<file path="src/rtl/ks_data_path_param_pkg.sv">
// Shared types and constants for the parametrised K&S data path.
// Decoded-instruction members for the extended ALU always exist; KS_ALU_EXT_EN gates their use.
package ks_param_pkg;

  typedef enum logic [4:0] {
    I_NOP, I_LOAD, I_STORE, I_MOVE, I_ADD, I_SUB, I_AND, I_OR,
    I_BRANCH, I_BZERO, I_BNEG, I_BNNEG, I_BNZERO, I_HALT,
    I_XOR, I_SHL, I_SHR, I_NOT
  } decoded_instruction_type;

  localparam logic [7:0] OPC_NOP    = 8'h00;
  localparam logic [7:0] OPC_LOAD   = 8'h81;
  localparam logic [7:0] OPC_STORE  = 8'h82;
  localparam logic [7:0] OPC_MOVE   = 8'h91;
  localparam logic [7:0] OPC_ADD    = 8'hA1;
  localparam logic [7:0] OPC_SUB    = 8'hA2;
  localparam logic [7:0] OPC_AND    = 8'hA3;
  localparam logic [7:0] OPC_OR     = 8'hA4;
  localparam logic [7:0] OPC_XOR    = 8'hA5;
  localparam logic [7:0] OPC_SHL    = 8'hA6;
  localparam logic [7:0] OPC_SHR    = 8'hA7;
  localparam logic [7:0] OPC_NOT    = 8'hA8;
  localparam logic [7:0] OPC_BRANCH = 8'h01;
  localparam logic [7:0] OPC_BZERO  = 8'h02;
  localparam logic [7:0] OPC_BNEG   = 8'h03;
  localparam logic [7:0] OPC_BNNEG  = 8'h0A;
  localparam logic [7:0] OPC_BNZERO = 8'h0B;
  localparam logic [7:0] OPC_HALT   = 8'hFF;

  localparam logic [2:0] ALU_OR  = 3'b000;
  localparam logic [2:0] ALU_ADD = 3'b001;
  localparam logic [2:0] ALU_SUB = 3'b010;
  localparam logic [2:0] ALU_AND = 3'b011;
  localparam logic [2:0] ALU_XOR = 3'b100;
  localparam logic [2:0] ALU_SHL = 3'b101;
  localparam logic [2:0] ALU_SHR = 3'b110;
  localparam logic [2:0] ALU_NOT = 3'b111;

endpackage

</file>
<file path="src/rtl/ks_data_path_param_alu.sv">
// Combinational DATA_W-bit ALU with zero/neg/unsigned/signed overflow flags.
// Define KS_ALU_EXT_EN to enable XOR, SHL1, SHR1 and NOT; otherwise op codes 1xx yield 0.
module ks_alu
  import ks_param_pkg::*;
#(
  parameter int DATA_W = 16
) (
  input  logic [2:0]        operation,
  input  logic [DATA_W-1:0] a,
  input  logic [DATA_W-1:0] b,
  output logic [DATA_W-1:0] result,
  output logic              zero,
  output logic              neg,
  output logic              uov,
  output logic              sov
);

  logic [DATA_W:0] sum;

  // The extra top bit of sum is the carry for ADD and the borrow for SUB.
  always_comb begin
    result = '0;
    uov    = 1'b0;
    sov    = 1'b0;
    sum    = '0;
    case (operation)
      ALU_OR:  result = a | b;
      ALU_AND: result = a & b;
      ALU_ADD: begin
        sum    = {1'b0, a} + {1'b0, b};
        result = sum[DATA_W-1:0];
        uov    = sum[DATA_W];
        sov    = (a[DATA_W-1] == b[DATA_W-1]) && (result[DATA_W-1] != a[DATA_W-1]);
      end
      ALU_SUB: begin
        sum    = {1'b0, a} - {1'b0, b};
        result = sum[DATA_W-1:0];
        uov    = sum[DATA_W];
        sov    = (a[DATA_W-1] != b[DATA_W-1]) && (result[DATA_W-1] != a[DATA_W-1]);
      end
`ifdef KS_ALU_EXT_EN
      ALU_XOR: result = a ^ b;
      ALU_SHL: begin
        result = {a[DATA_W-2:0], 1'b0};
        uov    = a[DATA_W-1];
      end
      ALU_SHR: result = {1'b0, a[DATA_W-1:1]};
      ALU_NOT: result = ~a;
`endif
      default: result = '0;
    endcase
  end

  assign zero = (result == '0);
  assign neg  = result[DATA_W-1];

endmodule

</file>
<file path="src/rtl/ks_data_path_param.sv">
// Parametrised K&S data path: IR, decoder, 4-entry register file, ALU, flags, PC and address muxes.
// Optional macro KS_ALU_EXT_EN adds the XOR/SHL/SHR/NOT instructions and ALU ops.
module ks_data_path_param
  import ks_param_pkg::*;
#(
  parameter int DATA_W   = 16,
  parameter int ADDR_W   = 5,
  parameter int PC_RESET = 0
) (
  input  logic                    clk,
  input  logic                    rst_n,
  input  logic                    branch,
  input  logic                    pc_enable,
  input  logic                    ir_enable,
  input  logic                    addr_sel,
  input  logic                    c_sel,
  input  logic [2:0]              operation,
  input  logic                    write_reg_enable,
  input  logic                    flags_reg_enable,
  output decoded_instruction_type decoded_instruction,
  output logic                    zero_op,
  output logic                    neg_op,
  output logic                    unsigned_overflow,
  output logic                    signed_overflow,
  output logic [ADDR_W-1:0]       ram_addr,
  output logic [DATA_W-1:0]       data_out,
  input  logic [DATA_W-1:0]       data_in
);

  logic [15:0]       ir;
  logic [ADDR_W-1:0] pc;
  logic [ADDR_W-1:0] addr_field;
  logic [DATA_W-1:0] regs [4];
  logic [1:0]        src_a, src_b, dst_c;
  logic [DATA_W-1:0] bus_a, bus_b, alu_result;
  logic              alu_zero, alu_neg, alu_uov, alu_sov;
  logic              unused_ir_bits;

  assign addr_field     = ir[ADDR_W-1:0];
  assign unused_ir_bits = ^ir;

  always_comb begin
    decoded_instruction = I_NOP;
    src_a = 2'd0;
    src_b = 2'd0;
    dst_c = 2'd0;
    case (ir[15:8])
      OPC_LOAD: begin
        decoded_instruction = I_LOAD;
        dst_c = ir[ADDR_W+1:ADDR_W];
      end
      OPC_STORE: begin
        decoded_instruction = I_STORE;
        src_a = ir[ADDR_W+1:ADDR_W];
      end
      OPC_MOVE: begin
        decoded_instruction = I_MOVE;
        src_a = ir[1:0];
        src_b = ir[1:0];
        dst_c = ir[3:2];
      end
      OPC_ADD, OPC_SUB, OPC_AND, OPC_OR
`ifdef KS_ALU_EXT_EN
      , OPC_XOR, OPC_SHL, OPC_SHR, OPC_NOT
`endif
      : begin
        src_a = ir[1:0];
        src_b = ir[3:2];
        dst_c = ir[5:4];
        case (ir[15:8])
          OPC_ADD: decoded_instruction = I_ADD;
          OPC_SUB: decoded_instruction = I_SUB;
          OPC_AND: decoded_instruction = I_AND;
          OPC_OR:  decoded_instruction = I_OR;
`ifdef KS_ALU_EXT_EN
          OPC_XOR: decoded_instruction = I_XOR;
          OPC_SHL: decoded_instruction = I_SHL;
          OPC_SHR: decoded_instruction = I_SHR;
          OPC_NOT: decoded_instruction = I_NOT;
`endif
          default: decoded_instruction = I_NOP;
        endcase
      end
      OPC_BRANCH: decoded_instruction = I_BRANCH;
      OPC_BZERO:  decoded_instruction = I_BZERO;
      OPC_BNEG:   decoded_instruction = I_BNEG;
      OPC_BNNEG:  decoded_instruction = I_BNNEG;
      OPC_BNZERO: decoded_instruction = I_BNZERO;
      OPC_HALT:   decoded_instruction = I_HALT;
      default:    decoded_instruction = I_NOP;
    endcase
  end

  assign bus_a    = regs[src_a];
  assign bus_b    = regs[src_b];
  assign data_out = bus_a;
  assign ram_addr = addr_sel ? pc : addr_field;

  ks_alu #(.DATA_W(DATA_W)) u_alu (
    .operation (operation),
    .a         (bus_a),
    .b         (bus_b),
    .result    (alu_result),
    .zero      (alu_zero),
    .neg       (alu_neg),
    .uov       (alu_uov),
    .sov       (alu_sov)
  );

  // Reset dominates every enable, so an instruction caught mid-flight is dropped.
  always_ff @(posedge clk) begin
    if (!rst_n) begin
      ir                <= '0;
      pc                <= ADDR_W'(PC_RESET);
      zero_op           <= 1'b0;
      neg_op            <= 1'b0;
      unsigned_overflow <= 1'b0;
      signed_overflow   <= 1'b0;
      for (int i = 0; i < 4; i++) regs[i] <= '0;
    end else begin
      if (ir_enable) ir <= data_in[15:0];
      if (pc_enable) pc <= branch ? addr_field : pc + ADDR_W'(1);
      if (write_reg_enable) regs[dst_c] <= c_sel ? data_in : alu_result;
      if (flags_reg_enable) begin
        zero_op           <= alu_zero;
        neg_op            <= alu_neg;
        unsigned_overflow <= alu_uov;
        signed_overflow   <= alu_sov;
      end
    end
  end

endmodule

</file>
<file path="config.mk">
export PLATFORM = asap7
export DESIGN_NAME = ks_data_path_param
export DESIGN_NICKNAME = d
export VERILOG_FILES = /design/src/rtl/ks_data_path_param_pkg.sv /design/src/rtl/ks_data_path_param_alu.sv /design/src/rtl/ks_data_path_param.sv
export SDC_FILE = /design/constraint.sdc
export NUM_CORES = 1
export LEC_CHECK = 0
export BUFFER_PORTS_ARGS = -buffer_cell BUFx2_ASAP7_75t_R
export CAP_MARGIN = 20
export CELL_PAD_IN_SITES_DETAIL_PLACEMENT = 1
export CELL_PAD_IN_SITES_GLOBAL_PLACEMENT = 1
export CORE_MARGIN = 1
export CORE_UTILIZATION = 44
export CORNER = TC
export CTS_CLUSTER_DIAMETER = 8
export DETAILED_ROUTE_END_ITERATION = 10
export PLACE_DENSITY = 0.86
export SYNTH_ARGS = -nofsm -noshare
export SYNTH_HDL_FRONTEND = slang
export SYNTH_HIERARCHICAL = 1
export SYNTH_MINIMUM_KEEP_SIZE = 0
export SYNTH_SLANG_ARGS = --single-unit
</file>
<file path="constraint.sdc">
# times in ps, capacitances in fF
create_clock -name clk -period 850 [get_ports clk]
set_input_delay 85 -clock clk [delete_from_list [all_inputs] [get_ports clk]]
set_output_delay 85 -clock clk [all_outputs]
set_load 2 [all_outputs]
</file>
# Yosys cells after proc, flatten, opt, wreduce, memory -nomap -nowiden
# Memory sizes are Yosys's and may differ from the RTL's.
# Index checks and enable logic that the tools add are counted.
# totals
register_bits	25
ram_bits	64
in_bits	28
output_inout_bits	30
word_cells	57
memories	1
# memory_table
name	words	width	rd	rd_ports_with_merged_regs	wr	line_no	rtl
regs	4	16	2	0	4	ks_data_path_param.sv:33	logic [DATA_W-1:0] regs [4];
# classes
add_sub_neg	3
eq_ne	20
mux	18
bitwise_logic	2
reduce_logical	7
# op_table
operator	count
$eq 8x8->1 const B	8
$pmux 16 s4	1
$pmux 4 s10	1
$mux 16	2
$add 16x16->17	1
$sub 16x16->17	1
$and 16x16->16	1
$eq 8x2->1 const B	2
$eq 8x4->1 const B	2
$logic_not 16->1	1
$or 16x16->16	1
$reduce_or 16->1	1
$pmux 3 s4	1
$mux 5	2
$eq 8x1->1 const B	1
$pmux 2 s2	2
$eq 3x2->1 const B	2
$pmux 2 s3	1
$add 5x1->5 const B	1
$mux 1	5
$reduce_or 5->1	1
$pmux 1 s2	2
$reduce_or 4->1	1
$eq 3x1->1 const B	1
5 further kinds	8

# Longest topological paths before layout
# Gate-level depths: netlist of the first run.
# An unclocked memory read counts as a cell.
# logic_depth
word_depth	8
depth_mapped	29
depth_no_buf	26

# Modules after synthesis
# The synthesis of the first run kept the hierarchy.
# modules_own_cells
mod	n_inst	cells_each	area_per_inst_um2	seq_area_each_um2
ks_data_path_param	1	740	84.608	25.661
ks_alu	1	372	39.308	0.000

# Worst setup path before layout of the first run
# Ideal clock, no wire load.
# synth_timing
path_kind	register to register
start	register ir[15]
end	memory regs[1][15]
setup_ps	20.0
arrival_ps	832.2
required_ps	830.0
slack_ps	-2.2
path_stages_with_launch	30
path_buffers	4
synth_period_minus_slack_ps	852.2
cell_sequence	DFFHQNx1 > INVx1 > AND5x2 > BUFx3 > AO33x2 > BUFx3 > BUFx4f > NAND2x1 > OA211x2 > OR2x2 > FAx1 > INVx1 > FAx1 > INVx1 > MAJx2 > OA211x2 > OR3x1 > AO21x1 > MAJx2 > OAI21x1 > FAx1 > AO21x1 > AO21x1 > AOI22x1 > INVx1 > BUFx2 > AO21x1 > AND2x2 > AND3x1 > AO21x1
# synth_lines
item	line_no	rtl
start: declaration	ks_data_path_param.sv:30	logic [15:0] ir;
start signal: assignment	ks_data_path_param.sv:121	if (ir_enable) ir <= data_in[15:0];
end: declaration	ks_data_path_param.sv:33	

==> impl_metrics.json, run 1 <==
{
  "outcome": "finished, final reports clean",
  "worst_slack_ps": 15.8,
  "synth_cell_types": 57,
  "die-area_um2": 353,
  "grtUsageTotal_pct": 11.8,
  "hpwl_um": 2590,
  "ys_top_cells_by_count": "INVx1, AND2x2, AO21x1",
  "hold_class": "primary input to register",
  "netlist_area_um2": 124,
  "wl_m3_um": 1790,
  "cts_tree": "done",
  "start_util_pct": 44.9,
  "drc_errors": 0,
  "maxSlewHeadroom_pct": 28.6,
  "vias": 10600,
  "maxCapViolations": 0,
  "cp.arrival_ps": 889,
  "synth_area_leaders": "DFFHQNx1, OA211x2, AND2x2, AO21x1, AND3x1",
  "clk_pin_slew_ps": 32,
  "clkSinkCount": 88,
  "num_antenna_cells": 0,
  "crit_required_ps": 904,
  "clock-root-buffer": "BUFx4",
  "ys_seq_elements": 88,
  "ir_worst_vdd_v": 0.00100,
  "r2r_cells": 26,
  "worst_clock_skew_ps": 8.00,
  "power_density_nw_per_um2": 2430,
  "synth-async-reset-ratio_pct": 0,
  "final_nets": 1158,
  "slowest_delay_ps": 72,
  "setup_viol": 0,
  "route.m4.wl_um": 426,
  "synth_warnings": 33,
  "htreeDepth": 3,
  "gp_congestion": 0.597,
  "numCtsBuffers": 9,
  "reg2reg_slack_ps": 16,
  "hold_path_depth": 2,
  "ioPinCount": 58,
  "slew_viol_final": 0,
  "wl_per_cell_um": 2.79,
  "dr.first_iter.drc_count": 257,
  "core_area_um2": 276,
  "drt-pass1-iter-count": 5,
  "grt_pass1_vias": 9444,
  "portBuffers": 56,
  "final_cell_area_um2": 129,
  "crit_path_start_kind": "register",
  "die_y_um": 18.8,
  "finalHoldViolations": 0,
  "nFillCells": 1931,
  "reg2reg_to": "regs[1][15]",
  "crit_fanout": 7,
  "leakage_nw": 135,
  "period_minus_slack_ps": 834,
  "cp_common_cell": "AO21x1",
  "fin_crit_sh_pct": 98.1,
  "cp_top_family": "compound AO/OA/AOI/OAI gates",
  "finalPower_mw": 0.314,
  "dp_slack_ps": 1.17,
  "wl_m2_um": 1210,
  "clk_latency_ps": 70,
  "place_inst": 1231,
  "max_clock_freq_ghz": 1.20,
  "cts_hold_buf": 0,
  "grt_max_degree": 91,
  "end_kind": "register",
  "dieWidth_um": 18.8,
  "yosysSeqAreaShare_pct": 20.7,
  "area_growth_syn_to_layout_pct": 4.25,
  "min_from": "pc_enable",
  "cts_buffer_depth": 2,
  "crit_path_top_delay_cell": "DFFHQNx1",
  "layout-drive-gt1-share_pct": 43.5,
  "synth-main-ff-cell": "DFFHQNx1",
  "critPathKind": "register to register",
  "yosys.area.top_type": "DFFHQNx1",
  "placed_area_um2": 126,
  "viasPerCell": 8.42,
  "synth.top_cell.area_share_pct": 20.7,
  "final_cells": 1253,
  "grt.overflow.total": 0,
  "grt_pass1_wl_um": 5160,
  "path_buf_inv": 3,
  "rows": 61,
  "hold_end": "pc[0]",
  "yosysMostFrequentCell": "INVx1",
  "finalWirelength_um": 3500,
  "worst_pin_slew_ps": 229,
  "regToRegStartpoint": "ir[8]",
  "avgSynthCellArea_um2": 0.111,
  "synthesis.nets": 1144,
  "final_antenna_net_count": 0,
  "synth_cells": 1112
}
-- placed cells by master (no fill, tap or decap), drive strengths merged, types with 6 or more instances in the layout --
master  Yosys  layout
AO221      11      11
OA21       20      20
DFFHQN     88      88
XOR2       11      11
OA222      14      14
MAJ        25      25
OR2        48      48
NOR2       18      18
OAI21       7       7
NAND2      70      70
INV       159     162
AO32        8       8
OA22        8       8
BUF        81      96
AND4       11      11
OR3        14      14
AO22        7       7
AO21      126     126
OA211      88      88
AOI22       6       6
AND2      111     111
AND3       91      91
AOI21      26      26
XNOR2      19      19
-- worst reg2reg max path, stage delays in order, from the launching register on --
cell and delay, ps:
DFFHQNx1 72, AND2x2 30, XNOR2x2 42, AO33x2 56, OR2x2 29, OA211x2 34
OR2x2 27, AND2x2 27, FAx1 30, INVx1 20, FAx1 29, INVx1 20
MAJx2 35, OA211x2 33, OR3x1 34, AO21x2 32, MAJx2 32, OAI21x1 21
FAx1 43, AO21x1 25, AO21x1 22, AOI22x1 17, INVx2 17, AO21x1 21
AND2x2 26, AND3x1 26, AO21x1 18
-- final cells by class --
type                            instances  area [um2]  share of cell area, %
Timing Repair Buffer                   84        6.56                   5.08
Clock buffer                           12        1.76                   1.37
Tie cell                                1      0.0437                 0.0339
Tap cell                              122        3.56                   2.75
Multi-Input combinational cell        783        83.9                   65.0
Clock inverter                          4       0.569                  0.440
Inverter                              159        7.10                   5.50
Sequential cell                        88        25.7                   19.9
-- flip-flops by register name (all words and copies together), names as in the netlist --
signal / count
pc: 5
ir: 15
signed_overflow: 1
regs: 64
zero_op: 1
unsigned_overflow: 1
neg_op: 1
-- cells by family (layout without fill, tap and decap cells) --
kind of cell               count (synthesis)  count (layout)  share of synthesized area, %
and+or+nand+nor                          380             380                          28.4
other                                      1               1                        0.0353
buffers and inverters                    240             259                          11.6
adders and majority gates                 29              29                          3.31
xor gates and xnor gates                  30              30                          3.91
DFF                                       88              88                          20.7
AOI/OAI and AO/OA                        344             344                          32.1
-- worst max-delay path by stage --
| stage | end | cells after the start | from |
|---|---|---|---|
| 6_report | regs[1][15] | 26 | ir[8] |
| 5_1_grt | regs[1][15] | 24 | ir[9] |
| 4_1_cts | regs[1][15] | 24 | ir[13] |
| 3_5_place_dp | regs[1][15] | 24 | ir[13] |
| 3_3_place_gp | regs[1][15] | 24 | ir[13] |
| 2_1_floorplan | regs[1][15] | 29 | ir[13] |
-- metal layers --
layer / GRT usage (%) / up-vias / share of wire, %
M1: - / 3863 / -
M2: 26.3 / 5829 / 35
M3: 25.7 / 779 / 51
M4: 2.73 / 85 / 12
M5: 2.24 / 0 / 2.1
M6: 0 / 0 / 0
M7: 0 / - / 0
-- where the power goes --
part           switching (mW)  total (mW)  internal [mW]  leakage (nW)
clock                  0.0472      0.0904         0.0432          2.81
combinational          0.0530      0.0959         0.0427           113
sequential            0.00280       0.128          0.125          19.5
total                   0.103       0.314          0.211           135
-- through the flow --
stage,TNS [ps],util [%],hold slack [ps]
detailed placement,0,45.8,76.0
finish,0,46.9,53.4
floorplan,0,-,72.3
CTS,0,46.6,52.2
global route,-5.52,46.9,48.1
global placement,0,45.8,75.6
-- repair_timing --
action | CTS | global route
setup buffers | 0 | 6
endpoints found under the setup margin | 1 | 5
pin swaps | 0 | 7
resized for setup | 1 | 7
(Power assumes the default switching activity.)
==> run 2, diff against run 1 <==
- BUFFER_PORTS_ARGS: -buffer_cell BUFx2_ASAP7_75t_R -> unset
- CORE_UTILIZATION: 44 -> 45
- DONT_BUFFER_PORTS: unset -> 1
- GPL_ROUTABILITY_DRIVEN: unset -> 0
- PLACE_DENSITY: 0.86 -> 0.85
==> run 2 against run 1 <==
Net effect: the run now ends with negative setup slack unresolved; largest cell class unchanged; worst setup slack worse by 36 ps; critical path type unchanged; critical endpoint is now regs[2][15]; critical path depth shrank 2; worst hold slack got worse by 26 ps; largest power group unchanged; global-route usage about the same; count of clock-buffer cells in the layout unchanged; sequential share of layout area up 0.62 points.
==> impl_metrics.json, run 2 (synthesized netlist as in run 1, its figures left out) <==
{
  "portBuffers": 0,
  "grt_pass1_vias": 9359,
  "violations": "negative setup slack",
  "start_util_pct": 45.5,
  "leakage_nw": 131,
  "finalPower_mw": 0.300,
  "wl_per_cell_um": 2.88,
  "reg_top3": "regs: 64 flops, ir: 15 flops, pc: 5 flops",
  "finalHoldViolations": 0,
  "final_cell_area_um2": 125,
  "crit_path_start_kind": "register",
  "worst_clock_skew_ps": 5.56,
  "die-area_um2": 346,
  "grt_max_degree": 91,
  "rsz0062_at_grt": "true",
  "grtUsageTotal_pct": 11.8,
  "clkSinkCount": 88,
  "clk_pin_slew_ps": 30,
  "period_minus_slack_ps": 870,
  "final_antenna_net_count": 0,
  "crit_fanout": 41,
  "fin_crit_sh_pct": 102,
  "cts_tree": "done",
  "final_common_cell": "INVx1",
  "core_area_um2": 272,
  "clock-root-buffer": "BUFx4",
  "slew_viol_final": 0,
  "area_growth_syn_to_layout_pct": 1.04,
  "htreeDepth": 3,
  "dp_slack_ps": -3.93,
  "largest_reg_flops": 64,
  "cts_hold_buf": 0,
  "finalWirelength_um": 3460,
  "end_kind": "register",
  "vias": 10300,
  "cp.arrival_ps": 935,
  "worst_pin_slew_ps": 167,
  "num_antenna_cells": 0,
  "clk_latency_ps": 68,
  "rows": 61,
  "dieWidth_um": 18.6,
  "numCtsBuffers": 9,
  "ir_worst_vdd_v": 0.000897,
  "setup_viol": 3,
  "cts_buffer_depth": 2,
  "maxCapViolations": 0,
  "mostFrequentLayoutCells": "INVx1, AND2x2, AO21x1",
  "dr.first_iter.drc_count": 285,
  "critPathKind": "register to register",
  "grt.overflow.total": 0,
  "viasPerCell": 8.55,
  "crit_required_ps": 915,
  "drt-pass1-iter-count": 4,
  "grt_pass1_wl_um": 5130,
  "drc_errors": 0,
  "ioPinCount": 58,
  "final_nets": 1107,
  "maxSlewHeadroom_pct": 47.7,
  "outcome": "finished, violations left",
  "top_register": "regs",
  "worst_slack_ps": -19.9,
  "layout-drive-gt1-share_pct": 40.6,
  "hold_class": "primary input to register",
  "die_y_um": 18.6,
  "power_density_nw_per_um2": 2400,
  "fin_setup_tns_ps": -44.1,
  "hpwl_um": 2550,
  "max_clock_freq_ghz": 1.15,
  "placed_area_um2": 122
}
==> run 2: area by class of cell <==
type	count	area, um2
clock buffers	12	1.59
clock inverters	4	0.394
fillers	1874	147
inverters	159	7.07
multi-input cells	783	84.0
flip-flops and latches	88	25.7
well taps	122	3.56
tie cells	1	0.0437
repair buffers	33	2.92
==> run 2: final timing paths <==
path,end,slack (ps),startpoint,cells past startpoint
setup / recovery,regs[2][15],-20,ir[8],24
hold / removal,pc[1],27,pc_enable,2
setup reg to reg,regs[2][15],-20,ir[8],24
hold reg to reg,pc[4],75,pc[4],2
==> run 2: metal layers <==
| layer | routed length (um) | GRT usage, % | up-vias |
|---|---|---|---|
| M1 | - | - | 3762 |
| M2 | 1180 | 25.9 | 5666 |
| M3 | 1720 | 25.2 | 728 |
| M4 | 422 | 2.80 | 120 |
| M5 | 143 | 3.52 | 0 |
| M6 | 0 | 0 | 0 |
| M7 | 0 | 0 | - |
==> run 2: repair_timing <==
item                       CTS  global route
resized for setup            2             5
setup buffers                2             6
pin swaps                    0            16
hold endpoints to repair     0             0
setup endpoints to repair    2             5
==> run 2: critical path: stages, from the launching register on <==
cell and delay, ps:
DFFHQNx1 70, AND2x2 29, XNOR2x2 42, AO33x2 59
BUFx4f 38, OR2x2 48, OA211x2 36, OR2x2 28
FAx1 34, INVx1 23, MAJx2 38, OA211x2 33
OR3x1 32, AO21x2 29, MAJx2 29, OAI21x1 26
FAx1 51, AO21x1 28, AO21x1 23, AOI22x1 19
INVx1 16, AO21x1 22, AND2x2 25, AND3x1 20
AO21x2 25
==> run 2: where the power goes <==
part | internal (mW) | total [mW] | switching, mW
sequential | 0.125 | 0.128 | 0.00278
clock | 0.0379 | 0.0856 | 0.0477
combinational | 0.0399 | 0.0870 | 0.0470
total | 0.203 | 0.300 | 0.0975
==> run 2: through the flow <==
stage,instances,hold WS (ps),utilization (%)
floorplan,1112,72.3,-
global placement,1179,75.2,45.0
detailed placement,1179,75.7,45.0
CTS,1197,22.7,45.8
global route,1202,21.2,46.0
finish,1202,27.5,46.0
